[config.mk]
export PLATFORM = asap7
export DESIGN_NAME = fios_operand_feeder_flat
export DESIGN_NICKNAME = d
export VERILOG_FILES = /design/src/rtl/fios_operand_feeder_if.sv /design/src/rtl/fios_operand_feeder.sv /design/src/flat_wrapper.sv
export SDC_FILE = /design/constraint.sdc
export NUM_CORES = 1
export LEC_CHECK = 0
export CORE_MARGIN = 1
export CORE_UTILIZATION = 30
export CORNER = BC
export DETAILED_ROUTE_END_ITERATION = 10
export DONT_BUFFER_PORTS = 1
export PLACE_DENSITY = 0.53
export REMOVE_ABC_BUFFERS = 1
export SYNTH_ARGS = -nofsm -noshare
export SYNTH_HDL_FRONTEND = slang
export SYNTH_SLANG_ARGS = --single-unit
[constraint.sdc]
# times in ps, capacitances in fF
create_clock -name clock_i -period 260 [get_ports clock_i]
set_input_delay 0 -clock clock_i [delete_from_list [all_inputs] [get_ports clock_i]]
set_output_delay 0 -clock clock_i [all_outputs]
set_load 2 [all_outputs]
[src/rtl/fios_operand_feeder_if.sv]
// fios_operand_feeder_if
//   Host-side load bus for the FIOS operand feeder. Each accepted word goes
//   into one operand register file, least-significant word first.
//
//   load_valid_i  host -> feeder  word valid
//   load_ready_o  feeder -> host  word accepted when high together with valid
//   load_sel_i    host -> feeder  target operand: 0=A, 1=B, 2=P, 3=never ready
//   load_data_i   host -> feeder  17-bit operand word
interface fios_operand_feeder_if;
  logic        load_valid_i;
  logic        load_ready_o;
  logic [1:0]  load_sel_i;
  logic [16:0] load_data_i;

  modport master (
    output load_valid_i,
    output load_sel_i,
    output load_data_i,
    input  load_ready_o
  );

  modport slave (
    input  load_valid_i,
    input  load_sel_i,
    input  load_data_i,
    output load_ready_o
  );
endinterface

[src/rtl/fios_operand_feeder.sv]
// fios_operand_feeder
//   Operand staging buffer in front of the FIOS Montgomery multiplier. A, B
//   and P are loaded as streams of 17-bit words into local register files and
//   served to the multiplier during a run: a PE_NB-word window of A that moves
//   on a_shift_i, and single B/P words that advance cyclically on the fetch
//   strobes. Also produces the one-cycle multiplier start pulse and busy flag.
//
//   clock_i        rising-edge clock
//   reset_n_i      asynchronous active-low reset
//   load_if        host load bus (valid/ready/sel/data)
//   start_i        multiplication request, honoured in IDLE with all operands full
//   busy_o         high from accepted start until done
//   operands_ok_o  A, B and P each hold s words
//   fios_start_o   one-cycle start pulse (PRIME state)
//   a_shift_i      advance the A window by PE_NB words (RUN only)
//   b_fetch_i      advance the B word, wrapping after s-1 (RUN only)
//   p_fetch_i      advance the P word, wrapping after s-1 (RUN only)
//   done_i         multiplier completion strobe (RUN only)
//   a_o            A window, word k at bits [17k+16:17k], zero past the end
//   b_o            current B word
//   p_o            current P word
module fios_operand_feeder #(
  parameter int unsigned s     = 8,
  parameter int unsigned PE_NB = 8
) (
  input  logic                  clock_i,
  input  logic                  reset_n_i,
  fios_operand_feeder_if.slave  load_if,
  input  logic                  start_i,
  output logic                  busy_o,
  output logic                  operands_ok_o,
  output logic                  fios_start_o,
  input  logic                  a_shift_i,
  input  logic                  b_fetch_i,
  input  logic                  p_fetch_i,
  input  logic                  done_i,
  output logic [PE_NB*17-1:0]   a_o,
  output logic [16:0]           b_o,
  output logic [16:0]           p_o
);

  // Word index into a register file.
  localparam int unsigned IW   = (s > 1) ? $clog2(s) : 1;
  // Write counter spans 0..s.
  localparam int unsigned WCW  = $clog2(s + 1);
  // A window base saturates at the first multiple of PE_NB that is >= s.
  localparam int unsigned ASAT = ((s + PE_NB - 1) / PE_NB) * PE_NB;
  localparam int unsigned AW   = $clog2(ASAT + 1);

  localparam logic [WCW-1:0] WC_FULL   = WCW'(s);
  localparam logic [WCW-1:0] WC_LAST   = WCW'(s - 1);
  localparam logic [IW-1:0]  PTR_LAST  = IW'(s - 1);
  localparam logic [AW-1:0]  A_LIMIT   = AW'(s);
  localparam logic [AW-1:0]  A_STEP    = AW'(PE_NB);

  localparam logic [1:0] ST_IDLE  = 2'd0;
  localparam logic [1:0] ST_PRIME = 2'd1;
  localparam logic [1:0] ST_RUN   = 2'd2;

  localparam int unsigned OP_A = 0;
  localparam int unsigned OP_B = 1;
  localparam int unsigned OP_P = 2;

  logic [1:0]     state;

  // Operand register files, write counters and full flags, indexed by
  // operand (0=A, 1=B, 2=P) to match load_sel_i directly.
  logic [16:0]    mem  [3][s];
  logic [WCW-1:0] wc   [3];
  logic [2:0]     full;

  logic [AW-1:0]  a_base;
  logic [IW-1:0]  b_ptr;
  logic [IW-1:0]  p_ptr;

  logic           load_ready;
  logic           load_fire;
  logic           start_ok;

  // ---------------------------------------------------------------------------
  // Load handshake
  // ---------------------------------------------------------------------------
  always_comb begin
    load_ready = 1'b0;
    if (state == ST_IDLE) begin
      unique case (load_if.load_sel_i)
        2'd0:    load_ready = (wc[OP_A] < WC_FULL);
        2'd1:    load_ready = (wc[OP_B] < WC_FULL);
        2'd2:    load_ready = (wc[OP_P] < WC_FULL);
        default: load_ready = 1'b0;
      endcase
    end
  end

  assign load_if.load_ready_o = load_ready;
  assign load_fire            = load_if.load_valid_i && load_ready;

  assign operands_ok_o = &full;
  assign start_ok      = (state == ST_IDLE) && start_i && operands_ok_o;

  // ---------------------------------------------------------------------------
  // Register files, write counters, full flags
  // ---------------------------------------------------------------------------
  // A load and an accepted start can coincide in IDLE: the word and its flag
  // update still land, but the counter clear from the start takes precedence.
  always_ff @(posedge clock_i or negedge reset_n_i) begin
    if (!reset_n_i) begin
      for (int unsigned op = 0; op < 3; op++) begin
        for (int unsigned i = 0; i < s; i++) begin
          mem[op][i] <= '0;
        end
        wc[op] <= '0;
      end
      full <= '0;
    end else begin
      if (load_fire) begin
        mem[load_if.load_sel_i][wc[load_if.load_sel_i][IW-1:0]] <= load_if.load_data_i;
        wc[load_if.load_sel_i] <= wc[load_if.load_sel_i] + 1'b1;
        // Starting a reload invalidates the operand until the last word lands.
        if (wc[load_if.load_sel_i] == '0) begin
          full[load_if.load_sel_i] <= 1'b0;
        end
        if (wc[load_if.load_sel_i] == WC_LAST) begin
          full[load_if.load_sel_i] <= 1'b1;
        end
      end
      if (start_ok) begin
        for (int unsigned op = 0; op < 3; op++) begin
          wc[op] <= '0;
        end
      end
    end
  end

  // ---------------------------------------------------------------------------
  // Control FSM and read pointers
  // ---------------------------------------------------------------------------
  always_ff @(posedge clock_i or negedge reset_n_i) begin
    if (!reset_n_i) begin
      state  <= ST_IDLE;
      a_base <= '0;
      b_ptr  <= '0;
      p_ptr  <= '0;
    end else begin
      unique case (state)
        ST_IDLE: begin
          if (start_ok) begin
            state  <= ST_PRIME;
            a_base <= '0;
            b_ptr  <= '0;
            p_ptr  <= '0;
          end
        end

        ST_PRIME: begin
          state <= ST_RUN;
        end

        ST_RUN: begin
          // done_i wins over any strobe in the same cycle.
          if (done_i) begin
            state  <= ST_IDLE;
            a_base <= '0;
            b_ptr  <= '0;
            p_ptr  <= '0;
          end else begin
            if (a_shift_i && (a_base < A_LIMIT)) begin
              a_base <= a_base + A_STEP;
            end
            if (b_fetch_i) begin
              b_ptr <= (b_ptr == PTR_LAST) ? '0 : b_ptr + 1'b1;
            end
            if (p_fetch_i) begin
              p_ptr <= (p_ptr == PTR_LAST) ? '0 : p_ptr + 1'b1;
            end
          end
        end

        default: begin
          state  <= ST_IDLE;
          a_base <= '0;
          b_ptr  <= '0;
          p_ptr  <= '0;
        end
      endcase
    end
  end

  assign busy_o       = (state != ST_IDLE);
  assign fios_start_o = (state == ST_PRIME);

  // ---------------------------------------------------------------------------
  // Operand outputs
  // ---------------------------------------------------------------------------
  // Window words beyond the last A word read as zero (FOLD padding).
  always_comb begin
    int unsigned idx;
    idx = 0;
    a_o = '0;
    for (int unsigned k = 0; k < PE_NB; k++) begin
      idx = 32'(a_base) + k;
      if (idx < s) begin
        a_o[17*k +: 17] = mem[OP_A][IW'(idx)];
      end
    end
  end

  assign b_o = mem[OP_B][b_ptr];
  assign p_o = mem[OP_P][p_ptr];

endmodule

[src/flat_wrapper.sv]
// flat-port wrapper written by rule: the top's interface ports become plain ports
module fios_operand_feeder_flat 
#(
  parameter int unsigned s     = 8,
  parameter int unsigned PE_NB = 8
)
  (clock_i, reset_n_i, start_i, busy_o, operands_ok_o, fios_start_o, a_shift_i, b_fetch_i, p_fetch_i, done_i, a_o, b_o, p_o, load_if_load_valid_i, load_if_load_sel_i, load_if_load_data_i, load_if_load_ready_o);
  fios_operand_feeder_if load_if_i ();
  input  logic clock_i;
  input  logic reset_n_i;
  input  logic start_i;
  output logic busy_o;
  output logic operands_ok_o;
  output logic fios_start_o;
  input  logic a_shift_i;
  input  logic b_fetch_i;
  input  logic p_fetch_i;
  input  logic done_i;
  output logic [PE_NB*17-1:0] a_o;
  output logic [16:0] b_o;
  output logic [16:0] p_o;
  input wire logic [$bits(load_if_i.load_valid_i)-1:0] load_if_load_valid_i;
  input wire logic [$bits(load_if_i.load_sel_i)-1:0] load_if_load_sel_i;
  input wire logic [$bits(load_if_i.load_data_i)-1:0] load_if_load_data_i;
  output wire logic [$bits(load_if_i.load_ready_o)-1:0] load_if_load_ready_o;
  assign load_if_i.load_valid_i = load_if_load_valid_i;
  assign load_if_i.load_sel_i = load_if_load_sel_i;
  assign load_if_i.load_data_i = load_if_load_data_i;
  assign load_if_load_ready_o = load_if_i.load_ready_o;
  fios_operand_feeder #(.s(s), .PE_NB(PE_NB)) u_core (.clock_i(clock_i), .reset_n_i(reset_n_i), .load_if(load_if_i), .start_i(start_i), .busy_o(busy_o), .operands_ok_o(operands_ok_o), .fios_start_o(fios_start_o), .a_shift_i(a_shift_i), .b_fetch_i(b_fetch_i), .p_fetch_i(p_fetch_i), .done_i(done_i), .a_o(a_o), .b_o(b_o), .p_o(p_o));
endmodule
# Word-level counts from Yosys, hierarchy flattened
# Index checks and enable logic that the tools add are counted.
[word_totals]
reg_bits = 435
wordCells = 190
[classes]
n_addsub = 11
magnitude_cmp = 28
eq_ne = 12
n_mux = 74
n_bitwise = 16
n_reduce_logical = 17
[ops]
columns = ["operator", "count"]
rows = [
  ["17-bit binary-select mux with 3-bit select", 10],
  ["17-bit 2-to-1 mux", 29],
  ["408-bit bitwise mux", 1],
  ["136-bit demux with 2-bit select", 1],
  ["32-bit by 4-bit less-than comparator with 1-bit output, second input constant", 7],
  ["136-bit 2-to-1 mux", 1],
  ["17-bit demux with 3-bit select", 1],
  ["4-bit >= comparator, second input constant", 11],
  ["3-bit inverter with 4-bit output", 11],
  ["3-bit 2-to-1 mux", 10],
  ["12-bit 2-to-1 mux", 2],
  ["4-bit 2-to-1 mux", 6],
  ["4-bit by 3-bit adder with 5-bit output, second input constant", 4],
  ["4-bit less-than comparator, second input constant", 5],
  ["3-bit one-hot mux with 3 select lines", 2],
  ["12-bit bitwise mux", 1],
  ["4-bit one-hot mux with 3 select lines", 1],
  ["3-bit AND reduction", 4],
  ["4-bit by 2-bit adder with 5-bit output, second input constant", 2],
  ["4-bit binary-select mux with 2-bit select", 1],
  ["4-bit demux with 2-bit select", 1],
  ["1-bit logical AND", 7],
  ["3-bit by 1-bit adder with 3-bit output, second input constant", 2],
  ["3-bit equality test, second input constant", 2],
  ["29 further kinds", 36],
]

# Longest topological paths before layout
# Gate-level depths: netlist of the first run.
[depth]
ltp_word = 12
depth_mapped = 10

# Worst setup path before layout of the first run
# No wires, ideal clock.
[synth_timing]
path_kind = "reg-to-reg"
start = "register u_core.state[1]"
end = "register u_core.mem[204] (netlist bit)"
arrival_time_ps = 219.8
setup_slack_ps = 25.5
stages_incl_launch_ff = 10
path_buffers = 4
path_cell_list = "DFFASRHQNx1 AND3x2 AND4x1 BUFx6f AND3x2 BUFx12f BUFx12f BUFx12f AND3x1 AO21x2"
[synth_via]
elab_chain_cells = 3
[synth_rtl]
columns = ["element", "line_no", "rtl"]
rows = [
  ["from (decl)", "fios_operand_feeder.sv:64", "logic [1:0] state;"],
  ["from (signal assigned)", "fios_operand_feeder.sv:140", "state <= ST_IDLE;"],
  ["from (signal assigned)", "fios_operand_feeder.sv:148", "state <= ST_PRIME;"],
  ["from (signal assigned)", "fios_operand_feeder.sv:156", "state <= ST_RUN;"],
  ["2-bit logical NOT", "fios_operand_feeder.sv:85", "if (state == ST_IDLE) begin"],
  ["1-bit 2-to-1 mux", "fios_operand_feeder.sv:85", ""],
  ["1-bit logical AND", "fios_operand_feeder.sv:96", "assign load_fire = load_if.load_valid_i && load_ready;"],
  ["to (signal, indexed assignment)", "fios_operand_feeder.sv:117", "mem[load_if.load_sel_i][wc[load_if.load_sel_i][IW-1:0]] <= load_if.load_data_i;"],
  ["to (decl)", "fios_operand_feeder.sv:68", "logic [16:0] mem [3][s];"],
]
# No other way between the ends.
# A chain may end at the register's enable or synchronous reset.

# Final worst setup path of the first run
[layout_timing]
start = "register u_core.b_ptr[1]"
end = "output port b_o[6]"
[layout_via]
elab_chain_cells = 4
[layout_rtl]
columns = ["element", "line_no", "rtl"]
rows = [
  ["from (decl)", "fios_operand_feeder.sv:73", "logic [IW-1:0] b_ptr;"],
  ["from (signal assigned)", "fios_operand_feeder.sv:171", "b_ptr <= (b_ptr == PTR_LAST) ? '0 : b_ptr + 1'b1;"],
  ["3-bit inverter with 4-bit output (implied by the code)", "fios_operand_feeder.sv:208", "assign b_o = mem[OP_B][b_ptr];"],
  ["17-bit binary-select mux with 3-bit select", "fios_operand_feeder.sv:208", ""],
  ["17-bit 2-to-1 mux (implied by the code) (2 in series)", "fios_operand_feeder.sv:208", ""],
  ["to (decl)", "flat_wrapper.sv:20", "output logic [16:0] b_o;"],
]
# No other way between the ends. The select of a mux whose other input is x is not followed.

==> results of run 1 <==
==> metrics by stage <==
step                      instances  utilization  worst slack, ps
after floorplan                2737            -           -197.8
final                          3360       0.3433           -7.319
after global routing           3360       0.3433           -6.775
after detailed placement       3126       0.3200            28.10
after global placement         3126       0.3200            31.32
after CTS                      3349       0.3412            1.851
==> state kept, by name, summed over array words and instances (netlist names) <==
signal and flops:
u_core.mem 408, u_core.wc 12, u_core.b_ptr 3, u_core.state 2, u_core.full 3, u_core.p_ptr 3
u_core.a_base 1
==> power by group through the flow <==
stage	Clock [uW]	Combinational (uW)	Sequential (uW)
finish	1940	2900	3420
global route	2020	3050	3450
CTS	1960	2880	3420
detailed placement	0	2690	3470
global placement	0	2680	3470
floorplan	0	2260	3490
==> routing by layer <==
metal  GRT usage  up-vias
M4       0.01522      198
M1             -     8803
M5       0.01426        0
M7             0        -
M2        0.2198    14571
M3        0.1891     1519
M6             0        0
==> worst max path at each step <==
stage,startpoint,end,slack (ps),cells after the start
6_report,u_core.b_ptr[1]$_DFFE_PN0P_,b_o[6],-7,4
5_1_grt,u_core.b_ptr[1]$_DFFE_PN0P_,b_o[6],-7,4
4_1_cts,u_core.b_ptr[1]$_DFFE_PN0P_,b_o[6],2,4
3_5_place_dp,u_core.state[1]$_DFFE_PN0P_,u_core.full[2]$_DFFE_PN0P_,28,6
3_3_place_gp,u_core.state[1]$_DFFE_PN0P_,u_core.full[2]$_DFFE_PN0P_,31,6
2_1_floorplan,u_core.p_ptr[0]$_DFFE_PN0P_,u_core.p_ptr[1]$_DFFE_PN0P_,-198,4
==> logic make-up (layout without fill, tap and decap cells) <==
family | Yosys count | in the layout | synth area share
compound gates | 711 | 711 | 0.2052
xor+xnor | 1 | 1 | 0.0004753
buf+inv | 645 | 735 | 0.1129
other cells | 1 | 432 | 0.0001296
flops | 432 | 432 | 0.4854
simple gates | 741 | 741 | 0.1960
==> synth_stat cells <==
cell	instances
AND3x1	368
OAI21x1	3
BUFx6f	18
BUFx5	1
OR3x1	44
BUFx2	164
NOR3x1	1
OR5x1	1
TIEHIx1	1
AOI211x1	3
OR4x1	1
AND2x2	148
AOI22x1	1
NAND2x2	17
AND4x1	5
NOR2x1	39
AO21x2	79
AO211x2	3
AO32x1	1
AO22x1	3
OA21x2	78
XNOR2x2	1
AND3x2	2
OA222x2	1
AOI21x1	19
BUFx3	32
BUFx4f	3
AND4x2	1
BUFx12f	7
INVx3	1
AO21x1	414
DFFASRHQNx1	432
NAND2x1	112
OR2x2	1
INVx1	419
AND2x4	1
OA211x2	106
==> timing repair <==
item | in CTS | in global routing
setup buffers | 3 | 6
pin swaps | 0 | 12
hold endpoints to repair | 762 | 0
hold buffers | 178 | 0
gates cloned | 0 | 3
setup endpoints to repair | 34 | 55
==> worst min-delay path, cell delays in order <==
cell	delay, ps
BUFx2	10
BUFx2	11
BUFx2	12
BUFx8	15
BUFx2	20
BUFx8	31
==> area by class of cell <==
type / count / area [um^2] / area share
repair buffers: 273 / 25.98 / 0.06806
flip-flops and latches: 432 / 163.8 / 0.4290
inverters: 420 / 18.44 / 0.04832
tie cells: 432 / 18.90 / 0.04950
clock inverters: 8 / 0.9185 / 0.002406
multi-input cells: 1453 / 135.6 / 0.3553
well taps: 308 / 8.981 / 0.02353
clock buffers: 34 / 9.127 / 0.02391
==> out/metrics.csv, run 1 <==
stage,metric,value,unit
detailed_routing,drtAntennaViolNets,0,
detailed_routing,drc,0,
synthesis,ys_seq_elements,432,
power,power,8262,uW
global_route,grt_max_degree,167,
setup_path,setup.worst_path.class,register to primary output,
floorplan,dieArea,1263,um^2
final_layout,drive_gt1_frac,0.2490,
sta,rsz0062_at_grt,true,
sta,fin_ws,-7.319,ps
sta,slew_headroom,0.1871,
final_layout,layout_common_cells,"DFFASRHQNx1 (432), TIEHIx1 (432), INVx1 (417)",
final_layout,nNetsFinal,3063,
setup_path,critPathLaunchType,register,
detailed_routing,dr_wl_m4,893,um
floorplan,ios,201,
sta,finalClockSkew,9.452,ps
synthesis,yosys_warnings,1,
setup_path,endpoint_kind,primary output,
sta,fin_setup_tns,-32.67,ps
clocking,clock_latency,75,ps
final_layout,synthToLayoutAreaGrowth,13.14,%
sta,setup_viol,8,
placement,dpl_cell_area,355.8,um^2
power,p_seq_frac,0.413,
floorplan,die_x,35.54,um
detailed_routing,wl_m3,4945,um
synthesis,syn-instance-count,2531,
final_layout,antenna_cells,0,
synthesis,ys_seq_area_frac,0.4854,
setup_path,cp_num_buf_inv,1,
floorplan,coreArea,1112,um^2
power,p_comb_frac,0.352,
detailed_routing,finalWirelength,9930,um
setup_path,critPathSlowestCell,DFFASRHQNx1,
clocking,clk_pin_slew,18,ps
synthesis,synth_top_area_frac,0.4854,
clocking,cts_tree,built,
power,p_clk_frac,0.235,
final_layout,final_area,381.7,um^2
global_route,grt_overflow,0,
power,p_int,5450,uW
global_route,grt_pass1_vias,20746,
power,p_sw,2812,uW
global_route,grtUsageTotal,0.09020,
worst_hold_path,min_path_type,primary input to asynchronous set/reset pin,
sta,clock.fmax,3741,MHz
floorplan,initial_core_util,0.3034,
sta,fin_crit_sh,1.028,
floorplan,rows,123,
detailed_routing,drt-initial-drc-count,580,
sta,hold_viol,0,
synthesis,post_synth_num_cell_types,37,
synthesis,syn_avg_cell_area,0.1333,um^2
setup_path,path_delay_family,compound AO/OA/AOI/OAI gates,
setup_path,critPathRequiredTime,260,ps
clocking,cts-buffers-inserted,24,
power,ir_drop,6.753,mV
detailed_routing,wl_per_cell,2.955,um
setup_path,worstPathMaxFanout,34,
sta,tightest_slew,260.1,ps
detailed_routing,vias,25091,
placement,io_buffers,0,
detailed_routing,vias_per_cell,7.468,
detailed_routing,firstDrtPassIters,4,
sta,fin_hold_ws,0.8233,ps
floorplan,die_y,35.54,um
power,p_per_area,21640,nW/um^2
placement,dpl.hpwl,5553,um
run_status,status,"complete, but fails checks",
synthesis,synth.area.top_cells,"DFFASRHQNx1 (49%), AO21x1 (11%), AND3x1 (9.5%)",
sta,period_needed,267.3,ps
synthesis,netlist_area,337.4,um^2
sta,slew_violations,0,
power,netSwitchingFraction,0.3404,
setup_path,worstPathCellList,"BUFx6f, OA211x2, OR3x1, OA21x2",
setup_path,rr_worst_depth,8,
setup_path,r2r_setup_slack,5,ps
run_status,failed_checks,setup timing,
setup_path,arrival,267,ps
synthesis,synth_top_area_cell,DFFASRHQNx1,
detailed_routing,highest_layer,M5,
run,cap_violations,0,
detailed_routing,wl_m2,3848,um
placement,place_congestion,0.5539,
power,power.leakage,0.1918,uW
setup_path,reg2reg_to,u_core.mem[273]$_DFFE_PN0P_,
clocking,cts_sinks,432,
final_layout,n_fill_cell,5469,
clocking,ctsHtreeMaxLevel,1,
setup_path,cpPeakStageDelay,59,ps
setup_path,r2r_start,u_core.wc[6]$_DFFE_PN0P_,
global_route,grt_pass1_wl,13910,um
clocking,clock_path_buffers,3,
clocking,clockRootBuffer,BUFx8,
Power figures use the tool's default switching activity.
==> inputs of run 2 (changes only) <==
- ABC_AREA: not set -> 1
==> out/metrics.csv, run 2 <==
stage,metric,value,unit,change
run_status,status,completed,,
global_route,grt_pass1_wl,16460,um,+18%
sta,setup_viol,0,,-8
placement,place_congestion,0.5499,,-0.72%
power,p_per_area,18820,nW/um^2,-13%
sta,tightest_slew,213.9,ps,-46.25 ps
worst_hold_path,min_path_type,primary input to register,,
setup_path,critPathRequiredTime,322,ps,+62 ps
floorplan,initial_core_util,0.3023,,-0.001171
setup_path,critPathLaunchType,register,,
floorplan,coreArea,1354,um^2,+22%
clocking,cts_tree,built,,
sta,finalClockSkew,8.695,ps,-0.7569 ps
power,power,8698,uW,+5.3%
synthesis,async_flop_share,1.000,,unchanged
final_layout,nNetsFinal,3460,,+13%
detailed_routing,drtAntennaViolNets,0,,unchanged
final_layout,synthToLayoutAreaGrowth,12.89,%,
setup_path,r2r_setup_slack,5,ps,about the same
clocking,ctsHtreeMaxLevel,1,,unchanged
synthesis,post-synth-top-count-cell,NAND2x1,,
clocking,clk_pin_slew,17,ps,about the same
power,power.leakage,0.2364,uW,+23%
synthesis,synth_common_cells,"NAND2x1 (462), OAI21x1 (447), INVx1 (445)",,
synthesis,synth.area.top_cells,"DFFASRHQNx1 (40%), NAND3x1 (16%), OAI21x1 (13%)",,
clocking,clock_latency,79,ps,+4 ps
floorplan,die_y,38.94,um,+9.6%
synthesis,synthFlopType,DFFASRHQNx1,,
clocking,cts_sinks,432,,unchanged
synthesis,synth_top_area_cell,DFFASRHQNx1,,
final_layout,layout_common_cells,"NAND2x1 (457), OAI21x1 (447), INVx1 (438)",,
sta,slew_violations,0,,unchanged
floorplan,die_x,38.94,um,+9.6%
final_layout,drive_gt1_frac,0.1681,,-0.08095
final_layout,antenna_cells,0,,unchanged
placement,io_buffers,0,,unchanged
detailed_routing,drc,0,,unchanged
run,cap_violations,0,,unchanged
detailed_routing,vias,28316,,+13%
final_layout,largest_reg_flops,408,,unchanged
clocking,clock_path_buffers,3,,unchanged
detailed_routing,vias_per_cell,7.467,,about the same
global_route,grtUsageTotal,0.08825,,-0.001949
clocking,cts-buffers-inserted,26,,+8.3%
floorplan,ios,201,,unchanged
final_layout,final_common_cell,NAND2x1,,
detailed_routing,firstDrtPassIters,4,,unchanged
detailed_routing,finalWirelength,11420,um,+15%
sta,hold_viol,0,,unchanged
placement,dpl.hpwl,7329,um,+32%
synthesis,yosys_warnings,1,,unchanged
sta,fin_crit_sh,0.9820,,-0.04618
global_route,grt_pass1_vias,25059,,+21%
final_layout,post-route-util,0.3412,,-0.002073
synthesis,syn_avg_cell_area,0.1403,um^2,+5.3%
final_layout,largest_registers,"u_core.mem x408, u_core.wc x12",,
setup_path,arrival,317,ps,+50 ps
final_layout,regMostFlops,u_core.mem,,
synthesis,ys_seq_area_frac,0.4000,,-0.08534
synthesis,post_synth_num_cell_types,30,,-19%
synthesis,synth_top_area_frac,0.4000,,-0.08534
setup_path,worstPathMaxFanout,18,,-47%
sta,period_needed,255.3,ps,-12.01 ps
detailed_routing,wl_per_cell,3.011,um,+1.9%
global_route,grt_max_degree,75,,-55%
setup_path,setup.worst_path.class,register to register,,
sta,slew_headroom,0.3317,,+0.1445
power,ir_drop,7.231,mV,+7.1%
global_route,grt_overflow,0,,unchanged
synthesis,ys_seq_elements,432,,unchanged
setup_path,endpoint_kind,register,,
synthesis,netlist_area,409.4,um^2,+21%
detailed_routing,drt-initial-drc-count,415,,-28%
synthesis,syn-instance-count,2917,,+15%
clocking,clockRootBuffer,BUFx8,,
sta,rsz0062_at_grt,true,,
floorplan,rows,136,,+11%
sta,clock.fmax,3917,MHz,+4.7%
floorplan,dieArea,1516,um^2,+20%
==> run 2: cell type report <==
cell class	count	area [um^2]
inverter	455	20.25
timing repair buffer	335	33.75
multi-input combinational	1751	204.8
sequential	432	163.8
tie	432	18.90
clock buffer	39	10.05
clock inverter	7	0.6561
fill	6533	892.2
tap	341	9.944
==> run 2: worst paths after layout <==
kind	start	endpoint	depth (start not counted)
worst max-delay path	u_core.wc[5]$_DFFE_PN0P_	u_core.mem[396]$_DFFE_PN0P_	12
worst min-delay path	load_if_load_valid_i	u_core.wc[0]$_DFFE_PN0P_	8
worst max register to register	u_core.wc[5]$_DFFE_PN0P_	u_core.mem[396]$_DFFE_PN0P_	12
worst min register to register	u_core.full[1]$_DFFE_PN0P_	u_core.full[1]$_DFFE_PN0P_	1
max in group asynchronous	reset_n_i	u_core.mem[374]$_DFFE_PN0P_	6
min in group asynchronous	reset_n_i	u_core.mem[214]$_DFFE_PN0P_	6
==> run 2: report_power, final <==
group | internal (uW) | switching [uW]
sequential | 2360 | 242
combinational | 1470 | 2560
clock | 1100 | 971
==> run 2: per-stage QoR <==
stage | cell area (um^2) | std cells | hold slack [ps] | worst slack [ps] | setup TNS [ps]
floorplan | 406.7 | 3070 | -16.90 | -492.5 | -225171
global placement | 438.3 | 3585 | 8.933 | 10.66 | 0
detailed placement | 438.3 | 3585 | 9.044 | 7.372 | 0
CTS | 460.6 | 3784 | 0.06560 | -0.1059 | -0.1059
global route | 462.1 | 3792 | 0.8192 | -3.608 | -12.11
finish | 462.1 | 3792 | 0.8887 | 4.687 | 0
==> run 2: worst max-delay path, stage by stage, from the launching register on <==
cell and delay (ps):
DFFASRHQNx1 39, INVx1 12, NAND2x1 8, NAND2x1 12, AOI21x1 15, BUFx3 20, NAND2x2 15, NOR2x2 17
INVx2 15, BUFx6f 18, OAI21x1 14, NAND2x1 12, BUFx2 14
==> run 2: logic make-up (layout without fill, tap and decap cells) <==
group	Yosys count	in the layout	synth area share
XOR/XNOR	2	2	0.0007835
other	1	432	0.0001068
AO/OA/AOI/OAI	693	693	0.1971
AND/OR/NAND/NOR	1056	1056	0.3003
flip-flops	432	432	0.4000
buffers and inverters	733	836	0.1017
==> run 2: what timing repair did <==
action | CTS | global route
cloned | 0 | 1
pin swaps | 1 | 5
setup buffers | 7 | 8
hold buffers | 146 | 0
endpoints found under the hold margin | 864 | 0
endpoints found under the setup margin | 33 | 72
resized for setup | 17 | 20
==> run 2: layer usage <==
metal	GRT usage	wire (um)
M5	0.009623	189
M2	0.2182	4720
M7	0	0
M4	0.01655	827
M3	0.1839	5678
M6	0	0
==> inputs of run 3 (changes only) <==
- CELL_PAD_IN_SITES_DETAIL_PLACEMENT: not set -> 1
- CELL_PAD_IN_SITES_GLOBAL_PLACEMENT: not set -> 1
- PLACE_DENSITY: 0.53 -> 0.6
==> out/metrics.csv, run 3 (synthesized netlist as in run 2, its figures left out) <==
stage,metric,value,unit,change
run_status,status,"complete, but fails checks",,
run_status,failed_checks,setup timing,,
floorplan,ios,201,,unchanged
setup_path,endpoint_kind,asynchronous set/reset pin,,
final_layout,layout_common_cells,"NAND2x1 (455), OAI21x1 (447), INVx1 (436)",,
final_layout,nNetsFinal,3474,,+0.40%
clocking,ctsHtreeMaxLevel,1,,unchanged
power,p_per_area,18820,nW/um^2,about the same
final_layout,largest_registers,"u_core.mem x408, u_core.wc x12",,
sta,setup_viol,29,,+29
floorplan,dieArea,1516,um^2,unchanged
clocking,clock_latency,77,ps,-2 ps
clocking,clk_pin_slew,13,ps,-4 ps
final_layout,drive_gt1_frac,0.1757,,+0.007589
global_route,grt_overflow,0,,unchanged
clocking,clockRootBuffer,BUFx8,,
clocking,cts_sinks,432,,unchanged
setup_path,critPathRequiredTime,353,ps,+31 ps
detailed_routing,drtAntennaViolNets,0,,unchanged
detailed_routing,wl_m3,5990,um,+5.5%
sta,tightest_slew,264.3,ps,+50.47 ps
detailed_routing,drt-initial-drc-count,473,,+14%
detailed_routing,finalWirelength,11730,um,+2.8%
final_layout,largest_reg_flops,408,,unchanged
power,power.leakage,0.2452,uW,+3.7%
sta,slew_headroom,0.1740,,-0.1577
global_route,grtUsageTotal,0.08941,,+0.001157
sta,rsz0062_at_grt,true,,
sta,fin_crit_sh,1.023,,+0.04065
global_route,grt_pass1_vias,25657,,+2.4%
setup_path,critPathLaunchType,primary input,,
detailed_routing,dr_wl_m4,731,um,-12%
detailed_routing,vias,28673,,+1.3%
floorplan,die_y,38.94,um,unchanged
placement,io_buffers,0,,unchanged
final_layout,final_cells,3808,,+0.42%
detailed_routing,drc,0,,unchanged
sta,finalClockSkew,8.200,ps,-0.4946 ps
clocking,clock_path_buffers,3,,unchanged
placement,dpl.cell_count,3579,,-0.17%
placement,dpl.hpwl,7431,um,+1.4%
sta,slew_violations,0,,unchanged
sta,clock.fmax,3761,MHz,-4.0%
power,ir_drop,7.969,mV,+10%
setup_path,worstPathMaxFanout,131,,+113
global_route,grt_max_degree,201,,+170%
placement,place_congestion,0.5501,,about the same
worst_hold_path,min_path_type,primary input to register,,
sta,fin_ws,-5.882,ps,-10.57 ps
sta,period_needed,265.9,ps,+10.57 ps
floorplan,coreArea,1354,um^2,unchanged
detailed_routing,firstDrtPassIters,4,,unchanged
floorplan,die_x,38.94,um,unchanged
final_layout,antenna_cells,0,,unchanged
floorplan,initial_core_util,0.3023,,unchanged
detailed_routing,wl_m2,4818,um,+2.1%
final_layout,regMostFlops,u_core.mem,,
clocking,cts_tree,built,,
run,cap_violations,0,,unchanged
final_layout,synthToLayoutAreaGrowth,14.43,%,
final_layout,post-route-util,0.3459,,+0.004672
setup_path,arrival,359,ps,+41 ps
setup_path,setup.worst_path.class,primary input to asynchronous set/reset pin,,
floorplan,rows,136,,unchanged
detailed_routing,wl_per_cell,3.080,um,+2.3%
detailed_routing,vias_per_cell,7.530,,+0.84%
sta,hold_viol,0,,unchanged
global_route,grt_pass1_wl,16700,um,+1.4%
clocking,cts-buffers-inserted,26,,unchanged
final_layout,final_common_cell,NAND2x1,,
==> run 3: cell types whose count changed in the layout (fill, tap and decap cells not counted), moves of 2 or more <==
cell,delta
BUFx3,-13
INVx1,-2
NAND2x2,+2
NAND3x2,+7
NAND3x1,-7
BUFx24,+4
INVx3,+5
BUFx4f,+2
BUFx6f,+9
BUFx12f,+4
NAND2x1,-2
BUFx16f,+4
==> run 3: layer usage <==
metal | share of wire | GRT usage
M2 | 0.41 | 0.2155
M3 | 0.51 | 0.1917
M4 | 0.062 | 0.01558
M5 | 0.016 | 0.01004
M6 | 0 | 0
M7 | 0 | 0
==> run 3: final timing paths <==
path / start / end / slack [ps] / cells past startpoint
max in group clock_i: u_core.p_ptr[0]$_DFFE_PN0P_ / p_o[8] / 5 / 5
worst max-delay path: reset_n_i / u_core.mem[254]$_DFFE_PN0P_ / -6 / 11
worst min register to register: u_core.full[2]$_DFFE_PN0P_ / u_core.full[2]$_DFFE_PN0P_ / 40 / 1
worst min-delay path: load_if_load_data_i[11] / u_core.mem[351]$_DFFE_PN0P_ / 3 / 4
worst max register to register: u_core.wc[9]$_DFFE_PN0P_ / u_core.mem[294]$_DFFE_PN0P_ / 6 / 10
min in group asynchronous: reset_n_i / u_core.mem[110]$_DFFE_PN0P_ / 7 / 8
==> run 3: area by class of cell <==
class	instances	area [um^2]
Clock buffer	38	10.24
Clock inverter	10	0.8456
Fill cell	7605	885.8
Inverter	455	20.32
Multi-Input combinational cell	1751	205.9
Sequential cell	432	163.8
Tap cell	341	9.944
Tie cell	432	18.90
Timing Repair Buffer	349	38.52
==> run 3: stage by stage <==
stage	worst slack [ps]	hold WS, ps	TNS [ps]	area, um^2	power, uW
2_1_floorplan	-492.5	-16.90	-225171	406.7	5592
3_3_place_gp	4.825	-9.048	0	438.9	6533
3_5_place_dp	4.236	-9.038	0	438.9	6548
4_1_cts	-0.4531	0.01122	-0.4531	462.3	8835
5_1_grt	-4.405	1.998	-45.73	468.5	9160
6_report	-5.882	2.859	-113.5	468.5	8818
==> run 3: worst max-delay path, cell delays in order <==
cell and delay (ps):
BUFx2 10, BUFx2 12, BUFx2 12, BUFx2 12, BUFx2 12, BUFx2 13
BUFx2 17, BUFx24 22, BUFx24 44, BUFx24 33, BUFx24 25
==> run 3: what timing repair did <==
item                                    CTS  global route
hold buffers                            151             0
endpoints found under the hold margin   686             0
endpoints found under the setup margin   63           283
gates resized for setup                  29            41
setup buffers                             6            14
pin swaps                                 2            15
cloned                                    0             9
==> run 3: where the power goes <==
group / internal (uW) / switching [uW] / total (uW)
Sequential: 2360 / 245 / 2600
Clock: 1130 / 985 / 2120
Combinational: 1510 / 2580 / 4100
Total: 5000 / 3820 / 8820
